$ cat src/rtl/hdmi_island_pkg.sv
// hdmi_island_pkg: shared types and constants for the HDMI data-island scheduler.
//   phase_e  - island phase encoding, also driven out on o_phase
//   SRC_*    - packet source ids used by o_sel and bit positions of i_req/o_ack
//   *_LEN    - fixed phase lengths in pixel clocks
package hdmi_island_pkg;

  typedef enum logic [2:0] {
    PH_IDLE     = 3'd0,
    PH_WAIT     = 3'd1,
    PH_PRE      = 3'd2,
    PH_GLEAD    = 3'd3,
    PH_PKT      = 3'd4,
    PH_GTRAIL   = 3'd5
  } phase_e;

  localparam logic [1:0] SRC_ACR = 2'd0;
  localparam logic [1:0] SRC_AUD = 2'd1;
  localparam logic [1:0] SRC_AVI = 2'd2;
  localparam logic [1:0] SRC_AIF = 2'd3;

  localparam int PREAMBLE_LEN = 8;
  localparam int GUARD_LEN    = 2;
  localparam int PKT_LEN      = 32;

endpackage

$ cat src/rtl/hdmi_island_arbiter.sv
// hdmi_pkt_arbiter: combinational slot winner selection.
//   req     - live requests, one bit per source
//   excl    - sources already granted in this island
//   rr_aif  - infoframe round-robin pointer (0 = AVI next, 1 = audio IF next)
//   win_id  - winning source id
//   win_vld - at least one eligible request
// Priority is ACR > audio sample > infoframe; the two infoframes share the
// lowest level and are split by the pointer, which the caller owns.
module hdmi_pkt_arbiter
  import hdmi_island_pkg::*;
(
  input  logic [3:0] req,
  input  logic [3:0] excl,
  input  logic       rr_aif,
  output logic [1:0] win_id,
  output logic       win_vld
);

  logic [3:0] elig;

  always_comb begin
    elig    = req & ~excl;
    win_id  = SRC_ACR;
    win_vld = |elig;
    if (elig[SRC_ACR])                    win_id = SRC_ACR;
    else if (elig[SRC_AUD])               win_id = SRC_AUD;
    else if (elig[SRC_AVI] && elig[SRC_AIF]) win_id = rr_aif ? SRC_AIF : SRC_AVI;
    else if (elig[SRC_AVI])               win_id = SRC_AVI;
    else if (elig[SRC_AIF])               win_id = SRC_AIF;
  end

endmodule

$ cat src/rtl/hdmi_island_scheduler.sv
// hdmi_island_scheduler: sequences one HDMI data island per horizontal
// blanking interval and hands its packet slots to four packet sources.
//   i_pixclk/i_rst_n - pixel clock, async active-low reset
//   i_blank, i_hSync - timing from the video timing generator
//   i_enable         - islands allowed
//   i_req[3:0]       - hold-until-ack requests (ACR, audio, AVI IF, audio IF)
//   o_ack[3:0]       - one-cycle grant on the first cycle of a slot
//   o_sel            - source of the current slot
//   o_phase          - current island phase (see hdmi_island_pkg::phase_e)
//   o_data_en        - TERC4 period (guards and packets)
//   o_pkt_idx        - bit index within the current packet
//   o_pkt_first      - current slot is the first of the island
//   o_abort          - island cut short by blanking ending
module hdmi_island_scheduler
  import hdmi_island_pkg::*;
#(
  parameter int MAX_PKTS  = 2,
  parameter int PRE_DELAY = 4
) (
  input  logic       i_pixclk,
  input  logic       i_rst_n,
  input  logic       i_blank,
  input  logic       i_hSync,
  input  logic       i_enable,
  input  logic [3:0] i_req,
  output logic [3:0] o_ack,
  output logic [1:0] o_sel,
  output logic [2:0] o_phase,
  output logic       o_data_en,
  output logic [4:0] o_pkt_idx,
  output logic       o_pkt_first,
  output logic       o_abort
);

  localparam logic [7:0] WAIT_LAST = 8'(PRE_DELAY - 1);
  localparam logic [7:0] PRE_LAST  = 8'(PREAMBLE_LEN - 1);
  localparam logic [7:0] GRD_LAST  = 8'(GUARD_LEN - 1);
  localparam logic [4:0] BIT_LAST  = 5'(PKT_LEN - 1);
  localparam logic [2:0] SLOT_LAST = 3'(MAX_PKTS - 1);

  phase_e     phase_q, phase_d;
  logic [7:0] cnt_q, cnt_d;
  logic [4:0] bit_q, bit_d;
  logic [2:0] slot_q, slot_d;
  logic [1:0] sel_q, sel_d;
  logic [3:0] excl_q, excl_d;
  logic       rr_q, rr_d;
  logic       armed_q, armed_d;
  logic       blank_q, hsync_q;

  logic       abort, trigger, ack_now, in_pkt;
  logic [3:0] arb_excl;
  logic [1:0] arb_id;
  logic       arb_vld;

  // Between islands excl_q holds the previous island's grants; slot 0 sees none.
  assign arb_excl = (phase_q == PH_IDLE) ? 4'b0000 : excl_q;

  hdmi_pkt_arbiter u_arb (
    .req     (i_req),
    .excl    (arb_excl),
    .rr_aif  (rr_q),
    .win_id  (arb_id),
    .win_vld (arb_vld)
  );

  // Blanking ending cuts the island in the same cycle, before any register.
  assign abort   = (phase_q != PH_IDLE) && !i_blank;
  assign trigger = armed_q && (i_hSync ^ hsync_q) && (phase_q == PH_IDLE);
  assign in_pkt  = (phase_q == PH_PKT) && !abort;
  assign ack_now = in_pkt && (bit_q == 5'd0);

  always_comb begin
    phase_d = phase_q;
    cnt_d   = cnt_q;
    bit_d   = bit_q;
    slot_d  = slot_q;
    sel_d   = sel_q;
    excl_d  = excl_q;
    rr_d    = rr_q;
    armed_d = armed_q;

    if (i_blank && !blank_q) armed_d = 1'b1;
    if (trigger)             armed_d = 1'b0;

    // Grant bookkeeping happens on the ack cycle; sel_q[1] marks an infoframe.
    if (ack_now) begin
      excl_d = excl_q | (4'b0001 << sel_q);
      if (sel_q[1]) rr_d = ~rr_q;
    end

    unique case (phase_q)
      PH_IDLE: begin
        if (trigger && i_enable && arb_vld) begin
          sel_d   = arb_id;
          excl_d  = 4'b0000;
          slot_d  = 3'd0;
          cnt_d   = 8'd0;
          bit_d   = 5'd0;
          phase_d = (PRE_DELAY == 0) ? PH_PRE : PH_WAIT;
        end
      end
      PH_WAIT: begin
        cnt_d = cnt_q + 8'd1;
        if (cnt_q == WAIT_LAST) begin
          cnt_d   = 8'd0;
          phase_d = PH_PRE;
        end
      end
      PH_PRE: begin
        cnt_d = cnt_q + 8'd1;
        if (cnt_q == PRE_LAST) begin
          cnt_d   = 8'd0;
          phase_d = PH_GLEAD;
        end
      end
      PH_GLEAD: begin
        cnt_d = cnt_q + 8'd1;
        if (cnt_q == GRD_LAST) begin
          cnt_d   = 8'd0;
          bit_d   = 5'd0;
          phase_d = PH_PKT;
        end
      end
      PH_PKT: begin
        bit_d = bit_q + 5'd1;
        // Next slot is chosen on the last bit from that cycle's requests;
        // bit_d wraps to 0 so consecutive slots abut with no guard.
        if (bit_q == BIT_LAST) begin
          if ((slot_q < SLOT_LAST) && arb_vld) begin
            sel_d  = arb_id;
            slot_d = slot_q + 3'd1;
          end else begin
            cnt_d   = 8'd0;
            phase_d = PH_GTRAIL;
          end
        end
      end
      PH_GTRAIL: begin
        cnt_d = cnt_q + 8'd1;
        if (cnt_q == GRD_LAST) begin
          cnt_d   = 8'd0;
          phase_d = PH_IDLE;
        end
      end
      default: phase_d = PH_IDLE;
    endcase

    if (abort) begin
      phase_d = PH_IDLE;
      cnt_d   = 8'd0;
      bit_d   = 5'd0;
    end
  end

  always_ff @(posedge i_pixclk or negedge i_rst_n) begin
    if (!i_rst_n) begin
      phase_q <= PH_IDLE;
      cnt_q   <= 8'd0;
      bit_q   <= 5'd0;
      slot_q  <= 3'd0;
      sel_q   <= SRC_ACR;
      excl_q  <= 4'b0000;
      rr_q    <= 1'b0;
      armed_q <= 1'b0;
      // Reset as "blank already high" so a line that is mid-blank when reset
      // releases cannot arm; a fresh 0->1 edge is required.
      blank_q <= 1'b1;
      hsync_q <= 1'b0;
    end else begin
      phase_q <= phase_d;
      cnt_q   <= cnt_d;
      bit_q   <= bit_d;
      slot_q  <= slot_d;
      sel_q   <= sel_d;
      excl_q  <= excl_d;
      rr_q    <= rr_d;
      armed_q <= armed_d;
      blank_q <= i_blank;
      hsync_q <= i_hSync;
    end
  end

  assign o_phase     = abort ? 3'd0 : phase_q;
  assign o_data_en   = !abort && ((phase_q == PH_GLEAD) || (phase_q == PH_PKT) ||
                                  (phase_q == PH_GTRAIL));
  assign o_ack       = ack_now ? (4'b0001 << sel_q) : 4'b0000;
  assign o_sel       = in_pkt ? sel_q : 2'd0;
  assign o_pkt_idx   = in_pkt ? bit_q : 5'd0;
  assign o_pkt_first = in_pkt && (slot_q == 3'd0);
  assign o_abort     = abort;

endmodule

$ cat config.mk
export PLATFORM = ihp-sg13g2
export DESIGN_NAME = hdmi_island_scheduler
export DESIGN_NICKNAME = d
export VERILOG_FILES = /design/src/rtl/hdmi_island_pkg.sv /design/src/rtl/hdmi_island_arbiter.sv /design/src/rtl/hdmi_island_scheduler.sv
export SDC_FILE = /design/constraint.sdc
export NUM_CORES = 1
export LEC_CHECK = 0
export CAP_MARGIN = 20
export CORE_MARGIN = 35
export CORE_UTILIZATION = 64
export CTS_BUF_LIST = sg13g2_buf_8
export DETAILED_ROUTE_END_ITERATION = 8
export DONT_BUFFER_PORTS = 1
export GPL_ROUTABILITY_DRIVEN = 0
export PLACE_DENSITY_LB_ADDON = 0.1
export SLEW_MARGIN = 20
export SYNTH_ARGS = -nofsm -noshare
export SYNTH_HDL_FRONTEND = slang
export SYNTH_SLANG_ARGS = --single-unit
$ cat constraint.sdc
create_clock -name i_pixclk -period 1.64 [get_ports i_pixclk]
set_input_delay 0.082 -clock i_pixclk [delete_from_list [all_inputs] [get_ports i_pixclk]]
set_output_delay 0.082 -clock i_pixclk [all_outputs]
set_load 0.005 [all_outputs]
==> results of run 1 <==
-- final cells by class --
cell class,instances,area share
multi-input cells,164,0.4605
clock buffers,9,0.06087
flip-flops and latches,29,0.4074
repair buffers,16,0.03642
inverters,19,0.03018
clock inverters,3,0.004683
-- Yosys cell counts, types with 4 or more instances --
cell,count
and2_1,10
inv_1,18
nor2b_1,7
nand2_1,15
and3_1,4
nor3_1,10
nand4_1,7
o21ai_1,31
nor4_1,4
mux2_1,4
nand3_1,15
dfrbpq_1,29
a21oi_1,7
nor2_1,26
-- routing by layer --
metal	GRT usage	share of wire
Metal4	0.0004498	0.046
Metal2	0.1059	0.51
Metal5	0	0
Metal3	0.07181	0.44
-- cells by family (layout without fill, tap and decap cells) --
group | after synthesis | in the layout | synth area share
AND/OR/NAND/NOR | 111 | 111 | 0.3273
XOR/XNOR | 3 | 3 | 0.01364
AO/OA/AOI/OAI | 46 | 46 | 0.1392
flip-flops | 29 | 29 | 0.4449
multiplexers | 4 | 4 | 0.02273
buffers and inverters | 25 | 47 | 0.05227
-- sequential cells by signal, indices dropped and copies added, names as in the netlist --
name     flops
armed_q      1
bit_q        5
blank_q      1
cnt_q        8
excl_q       4
hsync_q      1
phase_q      3
rr_q         1
sel_q        2
slot_q       3
-- final timing paths --
| kind | from | cells after the start | endpoint |
|---|---|---|---|
| max | phase_q[1]$_DFFE_PN0P_ | 7 | cnt_q[5]$_DFFE_PN0P_ |
| min | i_rst_n | 0 | phase_q[1]$_DFFE_PN0P_ |
| max reg2reg | phase_q[1]$_DFFE_PN0P_ | 7 | cnt_q[5]$_DFFE_PN0P_ |
| min reg2reg | armed_q$_DFFE_PN0P_ | 2 | armed_q$_DFFE_PN0P_ |
| max in group asynchronous | i_rst_n | 0 | cnt_q[7]$_DFFE_PN0P_ |
| min in group i_pixclk | i_blank | 1 | blank_q$_DFF_PN1_ |
-- stage by stage --
stage                     hold WS (ns)  total power [W]  cells  instance area (um^2)
after floorplan                 0.1142         0.001866    218                  3193
after global placement          0.1152         0.001989    223                  3211
after detailed placement        0.1154         0.002017    223                  3211
after CTS                      0.01838         0.002650    236                  3456
after global routing           0.01203         0.002813    240                  3487
final                          0.01173         0.002673    240                  3487
-- what timing repair did --
item | CTS | global route
setup endpoints to repair | 0 | 9
setup buffers | 0 | 4
hold endpoints to repair | 1 | 0
hold buffers | 1 | 0
-- power by group --
group          switching, W  internal, W  total, W
registers          0.000101      0.00119   0.00129
logic              0.000465     0.000300  0.000765
clock network      0.000214     0.000407  0.000621
==> flow_summary.json, run 1 <==
{
  "yosysSeqAreaShare": 0.4449,
  "grt_pass1_vias": 1530,
  "post-route-period-util": 0.9250,
  "die_y_um": 140.6,
  "nFillCells": 188,
  "crit_fanout": 8,
  "crit_path_frequent_cell": "o21ai_1",
  "rrSetupSlack_ns": 0.12,
  "areaGrowthSynthToFinish_pct": 9.205,
  "crit_path_start_kind": "register",
  "port_buffers": 0,
  "max_freq_ghz": 0.6592,
  "crit_chain": "nor3_2 -> o21ai_1 -> nand4_1 -> a21o_1 -> buf_1 -> nor3_1 -> o21ai_1",
  "coreArea_um2": 4534,
  "clk_pin_slew_ns": 0.03,
  "rsz0062_at_grt": "true",
  "initial_core_util": 0.7043,
  "synth_area_um2": 3193,
  "slew_violations": 0,
  "hold_viol": 0,
  "finalWorstSetupSlack_ns": 0.1230,
  "finClkSkew_ns": 0.005423,
  "relSlewSlack": 0.8777,
  "crit_type": "reg -> reg",
  "cp_num_buf_inv": 1,
  "worst_ep_required_time_ns": 1.69,
  "synth_cell_types": 33,
  "p_leak_nw": 87.41,
  "route.metal3.wl_um": 2811,
  "die_area_um2": 19780,
  "multi_input_area_um2": 1606,
  "synth_top_cell_area_share": 0.4449,
  "mostFrequentLayoutCell": "o21ai_1",
  "cpPeakStageDelay_ns": 0.27,
  "ys_seq_elements": 29,
  "max_cap_violations": 0,
  "setup_viol": 0,
  "diodes": 0,
  "cts_root_buf": "buf_8",
  "synth_cells": 218,
  "synth.avg_cell_area_um2": 14.65,
  "worstMarginPinSlew_ns": 0.3066,
  "die_w_um": 140.6,
  "mostFrequentLayoutCells": "o21ai_1, dfrbpq_1, nor2_1",
  "num_vias": 1642,
  "wl_um": 6390,
  "insertion_delay_ns": 0.17,
  "tns_ns": 0,
  "syn_nets": 227,
  "metal2_length_um": 3283,
  "max-clock-path-buffers": 2,
  "cts_resized": 0,
  "grt_pass1_wl_um": 9748,
  "cpLargestDelayFamily": "simple AND/OR/NAND/NOR gates",
  "wl_metal4_um": 295,
  "dp_hpwl_um": 4718,
  "synthTopCellsByArea": "dfrbpq_1, o21ai_1, nor2_1, nand3_1, nand2_1",
  "track_usage": 0.04368,
  "antenna_found_initial": 0,
  "drtIter0Drc": 85,
  "grt_max_degree": 30,
  "nets": 248,
  "final_antenna_net_count": 0,
  "cp_slowest_cell": "dfrbpq_1",
  "drc": 0,
  "wl_per_cell_um": 26.63,
  "yosysTopAreaCell": "dfrbpq_1",
  "via_per_inst": 6.842,
  "ioPinCount": 26,
  "pre_cts_ws_ns": 0.1165,
  "fin_util": 0.7691,
  "ys.warnings.count": 1,
  "hold_class": "in -> async",
  "cp_data_arrival_time_ns": 1.56,
  "yosys_most_used_dff": "dfrbpq_1",
  "rows": 17,
  "drv_fanout": 0,
  "post-route-min-period_ns": 1.517,
  "cts_buffers": 9,
  "final_layout_size_suffix_gt1_frac": 0.08333,
  "area.sequential_um2": 1421,
  "cts_tree": "done",
  "ctsHtreeMaxLevel": 3,
  "taps": 0,
  "status": "complete, no violations",
  "globalRouteOverflowTotal": 0,
  "p_per_area_nw_per_um2": 766.4,
  "cts_sinks": 29,
  "firstDrtPassIters": 4,
  "critPathCaptureType": "register",
  "ir_drop_mv": 4.207
}
Power figures use the tool's default switching activity.
==> run 2: changes to the inputs <==
PLACE_DENSITY = 0.79   (was unset)
PLACE_DENSITY_LB_ADDON = unset   (was 0.1)
SYNTH_HIERARCHICAL = 1   (was unset)
clock period = 1.4 ns   (was 1.64 ns; I/O delays follow)
==> flow_summary.json, run 2 <==
{
  "status": "complete, but fails checks",
  "violations": "setup timing",
  "top_regs": "cnt_q: 8 flops, bit_q: 5 flops, excl_q: 4 flops",
  "dp_hpwl_um": 4985,
  "stdcell_count": 257,
  "rrSetupSlack_ns": -0.1,
  "coreArea_um2": 4866,
  "metal2_length_um": 3493,
  "die_y_um": 141.7,
  "cts_root_buf": "buf_8",
  "cts_tree": "done",
  "drv_fanout": 0,
  "hold_viol": 0,
  "finalWorstSetupSlack_ns": -0.09781,
  "relSlewSlack": 0.8942,
  "use_metal3": 0.06975,
  "synthTopCellsByArea": "dfrbpq_1, o21ai_1, and2_1, nor2_1, nand3_1",
  "cts_buffers": 9,
  "crit_type": "reg -> reg",
  "synth.avg_cell_area_um2": 14.68,
  "clk_pin_slew_ns": 0.02,
  "post-route-min-period_ns": 1.498,
  "wl_um": 6489,
  "setup_viol": 17,
  "tns_ns": -1.085,
  "gr-max-usage-layer": "Metal2",
  "wl_per_cell_um": 25.25,
  "fin_area_um2": 3692,
  "globalRouteOverflowTotal": 0,
  "synth_cell_types": 30,
  "grt_pass1_wl_um": 10270,
  "cpPeakStageDelay_ns": 0.18,
  "drtIter0Drc": 135,
  "areaGrowthSynthToFinish_pct": 12.31,
  "finClkSkew_ns": 0.002234,
  "post-route-period-util": 1.070,
  "syn_nets": 233,
  "nets": 265,
  "max_cap_violations": 0,
  "yosysTopAreaCell": "dfrbpq_1",
  "route.metal3.wl_um": 2726,
  "critPathCaptureType": "register",
  "max_freq_ghz": 0.6676,
  "ys_seq_elements": 29,
  "p_leak_nw": 93.12,
  "drc": 0,
  "wl_metal4_um": 270,
  "hold_class": "in -> async",
  "synth_cells": 224,
  "grt_use_metal4": 0.0004507,
  "synth.top_cells.by_count": "dfrbpq_1, o21ai_1, nor2_1",
  "yosysMostFrequentCell": "dfrbpq_1",
  "diodes": 0,
  "mostFrequentLayoutCell": "dfrbpq_1",
  "die_w_um": 141.7,
  "ioPinCount": 26,
  "slew_violations": 0,
  "cp_data_arrival_time_ns": 1.54,
  "cp_slowest_cell": "dfrbpq_2",
  "top_register": "cnt_q",
  "largest_reg_flops": 8,
  "yosysSeqAreaShare": 0.4321,
  "grt_max_degree": 30,
  "synth_area_um2": 3288,
  "port_buffers": 0,
  "max-clock-path-buffers": 2,
  "ctsHtreeMaxLevel": 3,
  "gr-usage-metal2": 0.1160,
  "taps": 0,
  "insertion_delay_ns": 0.17,
  "rows": 18,
  "crit_path_start_kind": "register",
  "p_per_area_nw_per_um2": 776.2,
  "finalHoldWorstSlack_ns": 0.004801,
  "mostFrequentLayoutCells": "dfrbpq_1, buf_1, o21ai_1",
  "worst_ep_required_time_ns": 1.44,
  "ir_drop_mv": 13.45,
  "final_antenna_net_count": 0,
  "die_area_um2": 20070,
  "via_per_inst": 6.572,
  "rsz0062_at_grt": "true",
  "synth_top_cell_area_share": 0.4321,
  "multi_input_area_um2": 1720,
  "crit_chain": "nor3_2 -> buf_8 -> nor2_2 -> nand2b_1 -> and2_1 -> nand2b_1 -> nand3_1 -> o21ai_1 -> buf_2 -> a22oi_1 -> o21ai_1 -> o21ai_1",
  "crit_path_frequent_cell": "o21ai_1",
  "cts_sinks": 29,
  "final_layout_size_suffix_gt1_frac": 0.09728,
  "area.sequential_um2": 1422,
  "yosys_most_used_dff": "dfrbpq_1",
  "antenna_found_initial": 0,
  "worstMarginPinSlew_ns": 0.2654,
  "ys.warnings.count": 4,
  "num_vias": 1689,
  "pre_cts_ws_ns": -0.1622,
  "dpl.cell_count": 234,
  "track_usage": 0.04529,
  "grt_pass1_vias": 1615,
  "dpl_cell_area_um2": 3320,
  "firstDrtPassIters": 4,
  "nFillCells": 223,
  "initial_core_util": 0.6756,
  "crit_fanout": 5
}
[run 2: cell count changes after synthesis, sizes merged, moves of 5 or more]
cell    before  now
o21ai       31   21
a21oi        8   13
inv         19   12
and2        10   18
nand4        7    2
a21o         3   10
nand2b       1    9
nor2        27   20
[run 2: final cells by class]
type / count / area share
repair buffers: 30 / 0.06929
clock inverters: 3 / 0.004423
flip-flops and latches: 29 / 0.3853
clock buffers: 9 / 0.05749
inverters: 12 / 0.01769
multi-input cells: 174 / 0.4658
[run 2: final timing paths]
path	from	endpoint	depth (start not counted)
setup / recovery	phase_q[0]$_DFFE_PN0P_	bit_q[2]$_DFFE_PN0P_	12
hold / removal	i_rst_n	cnt_q[2]$_DFFE_PN0P_	0
setup reg to reg	phase_q[0]$_DFFE_PN0P_	bit_q[2]$_DFFE_PN0P_	12
hold reg to reg	slot_q[2]$_DFFE_PN0P_	slot_q[2]$_DFFE_PN0P_	1
max in group asynchronous	i_rst_n	cnt_q[3]$_DFFE_PN0P_	1
min in group i_pixclk	i_blank	blank_q$_DFF_PN1_	1
[run 2: through the flow]
stage | power, W | utilization
floorplan | 0.001918 | -
global placement | 0.002028 | 0.6823
detailed placement | 0.002062 | 0.6823
CTS | 0.002804 | 0.7405
global route | 0.002994 | 0.7588
finish | 0.002866 | 0.7588
[run 2: what timing repair did]
action | in CTS | in global routing
setup buffers | 4 | 5
setup endpoints to repair | 17 | 25
pin swaps | 5 | 11
hold buffers | 1 | 1
gates resized for setup | 1 | 7
endpoints found under the hold margin | 1 | 3
[run 2: critical path, delay by kind of cell, from the launching register on]
kind,cells,cell delay [ns]
simple gates,6,0.50
compound gates,4,0.48
buf+inv,2,0.22
flops,1,0.18
[run 2: cells by family after synthesis]
logic type	synth area share
and+or+nand+nor	0.3278
muxes	0.02208
DFF	0.4321
buffers and inverters	0.05353
xor gates and xnor gates	0.01325
AOI/OAI and AO/OA	0.1512
[run 2: per-layer routing]
| metal | vias up | part of all wire |
|---|---|---|
| Metal1 | 869 | - |
| Metal2 | 757 | 0.54 |
| Metal3 | 63 | 0.42 |
| Metal4 | 0 | 0.042 |
| Metal5 | - | 0 |
[run 2: power breakdown]
group	switching (W)	internal, W
logic	0.000428	0.000333
clock network	0.000237	0.000476
registers	0.0000729	0.00132
total	0.000738	0.00213
==> run 3: changes to the inputs <==
==> constraint.sdc (replaced) <==
create_clock -name i_pixclk -period 1.4 [get_ports i_pixclk]
set_input_delay 0.14 -clock i_pixclk [delete_from_list [all_inputs] [get_ports i_pixclk]]
set_output_delay 0.14 -clock i_pixclk [all_outputs]
set_load 0.005 [all_outputs]
==> flow_summary.json, run 3 (synthesis results as in run 2) <==
{
  "grt_pass1_vias": 1631,
  "worstMarginPinSlew_ns": 0.2775,
  "max_cap_violations": 0,
  "p_per_area_nw_per_um2": 779.1,
  "crit_type": "reg -> reg",
  "cts_tree": "done",
  "globalRouteOverflowTotal": 0,
  "die_y_um": 141.7,
  "worst_ep_required_time_ns": 1.45,
  "hold_class": "in -> async",
  "drv_fanout": 0,
  "slew_violations": 0,
  "max-clock-path-buffers": 2,
  "mostFrequentLayoutCells": "dfrbpq_1, buf_1, o21ai_1",
  "rsz0062_at_grt": "true",
  "p_int_w": 0.002139,
  "seq_power_share": 0.480,
  "grt_pass1_wl_um": 10330,
  "switching_share": 0.2651,
  "pwr-share-clk": 0.248,
  "fin_area_um2": 3736,
  "p_leak_nw": 94.14,
  "areaGrowthSynthToFinish_pct": 13.63,
  "cp_slowest_cell": "nor3_2",
  "crit_fanout": 5,
  "p_comb_frac": 0.272,
  "dpl_cell_area_um2": 3320,
  "grt_max_degree": 30,
  "drtIter0Drc": 136,
  "ioPinCount": 26,
  "max_freq_ghz": 0.6497,
  "cts_root_buf": "buf_8",
  "p_sw_w": 0.0007715,
  "rows": 18,
  "relSlewSlack": 0.8893,
  "cpLargestDelayFamily": "simple AND/OR/NAND/NOR gates",
  "nets": 265,
  "mostFrequentLayoutCell": "dfrbpq_1",
  "ir_drop_mv": 10.30,
  "pre_cts_ws_ns": -0.1576,
  "clk_pin_slew_ns": 0.03,
  "hold_viol": 0,
  "critPathCaptureType": "register",
  "via_per_inst": 6.794,
  "post-route-min-period_ns": 1.539,
  "track_usage": 0.04549,
  "insertion_delay_ns": 0.17,
  "cp_data_arrival_time_ns": 1.59,
  "status": "complete, but fails checks",
  "die_w_um": 141.7,
  "wl_per_cell_um": 26.56,
  "ctsHtreeMaxLevel": 3,
  "antenna_found_initial": 0,
  "violations": "setup timing",
  "wl_um": 6827,
  "initial_core_util": 0.6756,
  "final_layout_size_suffix_gt1_frac": 0.1401,
  "rrSetupSlack_ns": -0.14,
  "diodes": 0,
  "cp_num_buf_inv": 1,
  "drc": 0,
  "setup_viol": 24,
  "cpPeakStageDelay_ns": 0.21,
  "top_register": "cnt_q",
  "largest_reg_flops": 8,
  "coreArea_um2": 4866,
  "finClkSkew_ns": 0.002320,
  "finalWorstSetupSlack_ns": -0.1392,
  "port_buffers": 0,
  "post-route-period-util": 1.099,
  "final_antenna_net_count": 0,
  "top_regs": "cnt_q: 8 flops, bit_q: 5 flops, excl_q: 4 flops",
  "num_vias": 1746,
  "cts_sinks": 29,
  "dp_hpwl_um": 5096,
  "die_area_um2": 20070,
  "firstDrtPassIters": 4,
  "crit_chain": "nor3_2 -> nor2_2 -> nand2b_1 -> and2_1 -> nand2b_1 -> nand3_1 -> o21ai_1 -> buf_2 -> and2_2 -> nand3_1 -> a21o_1",
  "taps": 0,
  "cts_buffers": 9,
  "crit_path_start_kind": "register"
}
## run 3: changes by cell type in the layout (fill, tap and decap cells not counted), sizes merged
cell / change
dlygate4sd3: -1
buf: +1
## run 3: final cells by class
cell class | instances | area [um^2]
clock buffers | 9 | 212.3
clock inverters | 3 | 16.33
fillers | 211 | 1130
inverters | 12 | 65.32
multi-input cells | 174 | 1764
flip-flops and latches | 29 | 1424
repair buffers | 30 | 254.0
## run 3: power by group through the flow
stage | clock [W] | combinational (W) | sequential [W]
finish | 0.000721 | 0.000793 | 0.00140
global route | 0.000765 | 0.000871 | 0.00141
CTS | 0.000729 | 0.000722 | 0.00139
detailed placement | 0 | 0.000672 | 0.00140
global placement | 0 | 0.000636 | 0.00139
floorplan | 0 | 0.000545 | 0.00137
## run 3: routing by layer
layer   GRT usage  wire, um  up-vias  part of all wire
Metal5          0         0        -                 0
Metal2     0.1169      3686      799              0.54
Metal4          0       342        0             0.050
Metal1          -         -      871                 -
Metal3    0.07010      2798       76              0.41
## run 3: path summary, 6_finish.rpt
path	start	to	depth (start not counted)
min reg2reg	slot_q[1]$_DFFE_PN0P_	slot_q[1]$_DFFE_PN0P_	1
max reg2reg	phase_q[1]$_DFFE_PN0P_	cnt_q[7]$_DFFE_PN0P_	11
max in group asynchronous	i_rst_n	sel_q[0]$_DFFE_PN0P_	0
max	phase_q[1]$_DFFE_PN0P_	cnt_q[7]$_DFFE_PN0P_	11
min	i_rst_n	cnt_q[2]$_DFFE_PN0P_	0
min in group i_pixclk	i_blank	armed_q$_DFFE_PN0P_	2
## run 3: per-stage QoR
step	power, W	std cells	hold WS [ns]	setup TNS, ns	utilization
global route	0.003041	257	0.06726	-4.344	0.7677
global placement	0.002027	234	0.1742	-0.07947	0.6823
floorplan	0.001918	224	0.1722	-0.4036	-
detailed placement	0.002072	234	0.1741	-1.842	0.6823
CTS	0.002841	253	0.08004	-0.5671	0.7453
finish	0.002911	257	0.07134	-2.124	0.7677
## run 3: what timing repair did
item / in CTS / in global routing
cloned: 0 / 0
gates resized for setup: 3 / 17
pin swaps: 3 / 9
setup buffers: 6 / 5
endpoints found under the setup margin: 18 / 33
hold buffers: 1 / 0
endpoints found under the hold margin: 1 / 0
